--- config.mk ---
export PLATFORM = ihp-sg13g2
export DESIGN_NAME = onecold_enc_sync_flat
export DESIGN_NICKNAME = d
export VERILOG_FILES = /design/src/rtl/onecold_enc_sync_if.sv /design/src/rtl/onecold_enc_sync.sv /design/src/flat_wrapper.sv
export SDC_FILE = /design/constraint.sdc
export NUM_CORES = 1
export LEC_CHECK = 0
export BUFFER_PORTS_ARGS = -buffer_cell sg13g2_buf_2
export CORE_ASPECT_RATIO = 1.5
export CORE_MARGIN = 30
export CORE_UTILIZATION = 27
export DETAILED_ROUTE_END_ITERATION = 8
export PLACE_DENSITY_LB_ADDON = 0.2
export SLEW_MARGIN = 20
export SYNTH_ARGS = -nofsm -noshare
export SYNTH_HDL_FRONTEND = slang
export SYNTH_SLANG_ARGS = --single-unit
--- constraint.sdc ---
create_clock -name clk -period 1.7 [get_ports clk]
set_clock_uncertainty 0.05 [all_clocks]
set_input_delay 0.34 -clock clk [delete_from_list [all_inputs] [get_ports clk]]
set_output_delay 0.34 -clock clk [all_outputs]
set_load 0.02 [all_outputs]
--- src/rtl/onecold_enc_sync_if.sv ---
// Event channel from the one-cold encoder to downstream control logic.
interface onecold_enc_sync_if;
   logic [2:0] code;
   logic       multi;
   logic       valid;
   logic       ready;

   modport master (output code, output multi, output valid, input ready);
   modport slave  (input code, input multi, input valid, output ready);
endinterface

--- src/rtl/onecold_enc_sync.sv ---
// Synchronises, debounces and encodes eight async one-cold select lines
// into single-shot index events on a valid/ready channel.
//
//  state  | meaning
//  TRACK  | candidate pattern seen, counting equal synchronised samples
//  STABLE | candidate committed, waiting for the pattern to change
//  EMPTY  | no event pending on the output channel
//  HOLD   | event presented, waiting for ready
module onecold_enc_sync #(
   parameter int    SYNC_STAGES     = 2,
   parameter int    DEBOUNCE_CYCLES = 4,
   parameter string MULTI_MODE      = "Priority"
) (
   input  logic                      clk,
   input  logic                      rst_n,
   input  logic [7:0]                x_n_i,
   input  logic                      clr_ovr_i,
   output logic                      err_o,
   output logic                      overrun_o,
   onecold_enc_sync_if.master        evt
);

   localparam bit DROP   = (MULTI_MODE == "Drop");
   localparam bit DC_ONE = (DEBOUNCE_CYCLES <= 1);
   localparam int CNT_W  = (DEBOUNCE_CYCLES > 1) ? $clog2(DEBOUNCE_CYCLES) : 1;
   localparam logic [CNT_W-1:0] CNT_LAST = CNT_W'((DEBOUNCE_CYCLES > 1) ? DEBOUNCE_CYCLES - 2 : 0);

   typedef enum logic {TRACK, STABLE} deb_state_t;
   typedef enum logic {EMPTY, HOLD}   out_state_t;

   logic [7:0]       sync_q [SYNC_STAGES];
   logic [7:0]       s;
   logic [7:0]       cand_q, cand_d;
   logic [7:0]       committed_q, committed_d;
   logic [CNT_W-1:0] cnt_q, cnt_d;
   deb_state_t       deb_q, deb_d;
   out_state_t       out_q, out_d;
   logic [2:0]       code_q, code_d;
   logic             multi_q, multi_d;
   logic             ovr_q, ovr_d;
   logic             err_q, err_d;

   logic             commit;
   logic             new_pat;
   logic [7:0]       low;
   logic             multi_w;
   logic [2:0]       code_w;
   logic             ev;

   assign s = sync_q[SYNC_STAGES-1];

   always_ff @(posedge clk or negedge rst_n) begin
      if (!rst_n) begin
         for (int i = 0; i < SYNC_STAGES; i++) sync_q[i] <= 8'hFF;
      end else begin
         sync_q[0] <= x_n_i;
         for (int i = 1; i < SYNC_STAGES; i++) sync_q[i] <= sync_q[i-1];
      end
   end

   // Debounce: the capture sample counts as the first of DEBOUNCE_CYCLES,
   // so commit happens on the edge where the last required sample arrives.
   always_comb begin
      deb_d  = deb_q;
      cand_d = cand_q;
      cnt_d  = cnt_q;
      commit = 1'b0;
      if (s != cand_q) begin
         cand_d = s;
         cnt_d  = '0;
         if (DC_ONE) begin
            deb_d  = STABLE;
            commit = 1'b1;
         end else begin
            deb_d = TRACK;
         end
      end else if (deb_q == TRACK) begin
         cnt_d = cnt_q + 1'b1;
         if (cnt_q == CNT_LAST) begin
            deb_d  = STABLE;
            commit = 1'b1;
         end
      end
   end

   always_comb begin
      committed_d = commit ? cand_d : committed_q;
      new_pat     = commit && (cand_d != committed_q) && (cand_d != 8'hFF);
      low         = ~cand_d;
      multi_w     = |(low & (low - 8'd1));
      code_w      = 3'd0;
      for (int i = 7; i >= 0; i--) begin
         if (low[i]) code_w = 3'(i);
      end
      ev    = new_pat && (!multi_w || !DROP);
      err_d = new_pat && multi_w && DROP;
   end

   always_comb begin
      out_d   = out_q;
      code_d  = code_q;
      multi_d = multi_q;
      ovr_d   = ovr_q;
      if (clr_ovr_i) ovr_d = 1'b0;
      case (out_q)
         EMPTY: begin
            if (ev) begin
               code_d  = code_w;
               multi_d = multi_w;
               out_d   = HOLD;
            end
         end
         HOLD: begin
            if (evt.ready) begin
               if (ev) begin
                  code_d  = code_w;
                  multi_d = multi_w;
               end else begin
                  out_d = EMPTY;
               end
            end else if (ev) begin
               ovr_d = 1'b1;
            end
         end
         default: out_d = EMPTY;
      endcase
   end

   always_ff @(posedge clk or negedge rst_n) begin
      if (!rst_n) begin
         cand_q      <= 8'hFF;
         committed_q <= 8'hFF;
         cnt_q       <= '0;
         deb_q       <= STABLE;
         out_q       <= EMPTY;
         code_q      <= 3'd0;
         multi_q     <= 1'b0;
         ovr_q       <= 1'b0;
         err_q       <= 1'b0;
      end else begin
         cand_q      <= cand_d;
         committed_q <= committed_d;
         cnt_q       <= cnt_d;
         deb_q       <= deb_d;
         out_q       <= out_d;
         code_q      <= code_d;
         multi_q     <= multi_d;
         ovr_q       <= ovr_d;
         err_q       <= err_d;
      end
   end

   assign evt.code  = code_q;
   assign evt.multi = multi_q;
   assign evt.valid = (out_q == HOLD);
   assign err_o     = err_q;
   assign overrun_o = ovr_q;

endmodule
--- src/flat_wrapper.sv ---
// flat-port wrapper written by rule: the top's interface ports become plain ports
module onecold_enc_sync_flat 
#(
   parameter int    SYNC_STAGES     = 2,
   parameter int    DEBOUNCE_CYCLES = 4,
   parameter string MULTI_MODE      = "        "
)
  (clk, rst_n, x_n_i, clr_ovr_i, err_o, overrun_o, evt_code, evt_multi, evt_valid, evt_ready);
  onecold_enc_sync_if evt_i ();
  input  logic clk;
  input  logic rst_n;
  input  logic [7:0] x_n_i;
  input  logic clr_ovr_i;
  output logic err_o;
  output logic overrun_o;
  output wire logic [$bits(evt_i.code)-1:0] evt_code;
  output wire logic [$bits(evt_i.multi)-1:0] evt_multi;
  output wire logic [$bits(evt_i.valid)-1:0] evt_valid;
  input wire logic [$bits(evt_i.ready)-1:0] evt_ready;
  assign evt_code = evt_i.code;
  assign evt_multi = evt_i.multi;
  assign evt_valid = evt_i.valid;
  assign evt_i.ready = evt_ready;
  onecold_enc_sync #(.SYNC_STAGES(SYNC_STAGES), .DEBOUNCE_CYCLES(DEBOUNCE_CYCLES), .MULTI_MODE(MULTI_MODE)) u_core (.clk(clk), .rst_n(rst_n), .x_n_i(x_n_i), .clr_ovr_i(clr_ovr_i), .err_o(err_o), .overrun_o(overrun_o), .evt(evt_i));
endmodule
==> results by group <==
Logic synthesis
  • Simple-Gate Fraction of Synth Area: between 10% and 20%
  • Syn Area/Cell: around 24 µm²
  • Yosys cell types: 27
  • Seq/Total Area, Yosys: ~64%
  • Area leader, netlist: dfrbpq_1
  • Synth top area cells: dfrbpq_1 64%, xor2_1 7.8%, mux2_1 6.9%, nor4_1 2.1%, inv_1 1.9%
  • Mux contribution to synthesized area: between 6 and 7%
  • Post-Syn Area: ~3200 µm²
  • Largest family of logic cells by synthesized area: simple AND/OR/NAND/NOR gates
  • Mapped Nets: about 150
  • Synthesized instance count: roughly 130
  • Number of synthesized register bits: 41
  • XOR/XNOR share of the synthesized area: 8.27%
  • Top-area cell type share of the netlist area: approximately 64%
  • Compound-Gate Fraction of Synth Area: approximately 3.0%
  • Warnings from Yosys: 1

STA
  • Fin crit share: 83.7%
  • Max-fanout violation count: 0
  • Slew Viols, Final: 0
  • Relative slew slack: about nine tenths
  • Least-Margin Pin Slew: approximately 0.27 ns
  • RSZ-0062 raised after global routing: false
  • Min Clock Period, post-route: between 1 and 1.5 ns
  • Setup TNS: 0 ns
  • Fmax: approximately 700 MHz
  • Final hold viol count: 0
  • Setup violations, final: 0
  • Final Worst Setup Slack: between 0.2 and 0.3 ns

Hold path
  • HP Class: register to register
  • Hold depth: 0

GRT
  • Vias in the first global route: between 1,000 and 1,500
  • Largest net degree at the start of global routing: 9
  • GRT Total Usage: 2.58%
  • Overflow after GRT: 0
  • First-pass GRT wire length: around 7600 µm
  • Initial antenna violation count: 0

Clocking
  • CTS Root Cell: buf_4
  • Max Buffers Root-to-Sink: 2
  • # hold bufs at CTS: 0
  • H-tree levels: 3
  • PostCTS Resize Cnt: 0
  • CTS Buf Count: 9
  • Register clock-pin slew on the reported worst setup and hold paths: 0.04 ns
  • Clk Latency, worst-skew pair: between 0.2 and 0.25 ns
  • CTS sink cnt: between 40 and 50
  • TritonCTS clock tree: built
  • Postcts setup bufs: 0

Worst setup path
  • WP data required: 1.76 ns
  • R2R depth: 5
  • Critical Path Sink Type: register
  • Crit path max fanout: 8
  • Worst Path Arrival: 1.48 ns
  • Startpoint type of the worst setup path: register
  • Crit Path Category: register to register
  • Reg2reg setup slack: 0.28 ns

Place
  • Routability Congestion: roughly 0.48
  • Pre-CTS WS: 0.265 ns
  • Placed cell count: 158
  • DPL Wire Length: roughly 3800 µm
  • Area of placed instances: around 3300 µm²
  • Port buffer count: 17

Floorplan
  • Total I/O pin count: 19
  • Well-tap cell count: 0
  • Starting density of the core: roughly 28%
  • Vert. Die Dim: about 190 µm
  • CORE AREA: 11,300 µm²
  • Die area: between 20,000 and 30,000 µm²
  • Die W: about 150 µm
  • Row count: 34

Power
  • Pleak: 502 nW
  • Pwr dens: approximately 530 nW/µm²
  • Peak supply drop: ~2500 µV

Final layout
  • Final core occ: a little under a third
  • Final instance area: 3430 µm²
  • Register area: 2010 µm²
  • Final std cells w/o fill: 174
  • Layout cell share with drive strength beyond 1: around 18%
  • Antenna diodes: 0
  • Layout overhead on the synthesized area: 8.62%
  • Fillcell total: approximately 760
  • Area of the multi-input gates: 916 µm²
  • Nets: roughly 180

Routing
  • Drt first pass iters: 4
  • WL/cell: 28.1 µm
  • Vias: between 1,000 and 1,500
  • Remaining antenna violation count after routing: 0
  • Final wirelength: between 4000 and 5000 µm
  • Vias/cell: between 5 and 6
  • DR iter-0 viols: 32
  • DRC: 0

Run
  • Max-cap viol count: 0

Run status
  • Status: completed
==> power by group <==
part	switching, W	internal [W]
Combinational	0.0000415	0.0000289
Sequential	0.00000875	0.00131
Clock	0.000227	0.000207
==> Yosys cell counts <==
cell type  number
buf_2           1
xnor2_1         1
a21oi_1         5
o21ai_1         4
or3_1           1
a21o_1          1
mux2_1         12
or2_2           1
nand2b_2        1
buf_16          1
buf_1           1
xor2_1         17
and4_1          2
tielo           1
nand2b_1        4
or4_2           1
or4_1           1
nor4_1          6
nor2b_1         1
nor2_1          6
inv_1          11
buf_4           4
nor4_2          2
buf_8           2
nand2_1         4
dfrbpq_1       41
nand3_1         2
==> through the flow <==
| step | power, W | hold slack, ns |
|---|---|---|
| 6_report | 0.00182 | 0.147 |
| 5_1_grt | 0.00188 | 0.140 |
| 4_1_cts | 0.00184 | 0.149 |
| 3_5_place_dp | 0.00140 | 0.134 |
| 3_3_place_gp | 0.00140 | 0.135 |
| 2_1_floorplan | 0.00137 | 0.134 |
==> cell type report <==
class | count | share of cell area, %
flip-flops and latches | 41 | 58.5
multi-input cells | 72 | 26.7
repair buffers | 33 | 7.88
clock buffers | 9 | 3.81
inverters | 11 | 1.75
clock inverters | 7 | 1.11
tie cells | 1 | 0.212
==> worst paths after layout <==
kind	startpoint	to
worst min register to register	u_core.sync_q[14]	u_core.s[6]
worst max-delay path	u_core.s[3]	u_core.committed_q[5]
min in group asynchronous	rst_n	u_core.committed_q[0]
worst min-delay path	u_core.sync_q[14]	u_core.s[6]
worst max register to register	u_core.s[3]	u_core.committed_q[5]
max in group asynchronous	rst_n	u_core.s[1]
==> routing by layer <==
| layer | wire [µm] | up-vias | GRT usage, % |
|---|---|---|---|
| Metal2 | 2950 | 441 | 6.81 |
| Metal1 | - | 548 | - |
| Metal4 | 166 | 0 | 0.334 |
| Metal5 | 0 | - | 0 |
| Metal3 | 1770 | 22 | 3.59 |
==> flip-flops by register name (all words and copies together) (netlist names) <==
| name | cells |
|---|---|
| u_core.cand_q | 8 |
| u_core.committed_q | 8 |
| u_core.s | 8 |
| u_core.sync_q | 8 |
| u_core.evt.code | 3 |
| u_core.cnt_q | 2 |
| u_core.deb_q | 1 |
| u_core.evt.multi | 1 |
| u_core.evt.valid | 1 |
| u_core.overrun_o | 1 |
==> cell usage in the layout, fill, tap and decap left out, drive strengths merged <==
| master | Yosys | routed |
|---|---|---|
| buf | 9 | 42 |
| dfrbpq | 41 | 41 |
| inv | 11 | 18 |
| xor2 | 17 | 17 |
| mux2 | 12 | 12 |
| nor4 | 8 | 8 |
| nor2 | 6 | 6 |
| a21oi | 5 | 5 |
| nand2b | 5 | 5 |
| nand2 | 4 | 4 |
| o21ai | 4 | 4 |
| nand3 | 2 | 2 |
| and4 | 2 | 2 |
| or4 | 2 | 2 |
| nor2b | 1 | 1 |
| xnor2 | 1 | 1 |
| or2 | 1 | 1 |
| a21o | 1 | 1 |
| or3 | 1 | 1 |
| tielo | 1 | 1 |
==> critical path, stage by stage (launching register included) <==
cell,delay [ns]
dfrbpq_1,0.27
xor2_1,0.12
nor4_2,0.19
and4_1,0.22
buf_1,0.23
mux2_1,0.22
==> kinds of logic (layout without fill, tap and decap cells) <==
kind of cell	count (synthesis)	count (layout)
DFF	41	41
and+or+nand+nor	32	32
buffers and inverters	20	60
xor gates and xnor gates	18	18
muxes	12	12
AOI/OAI and AO/OA	10	10
other	1	1
Power figures use the tool's default switching activity.
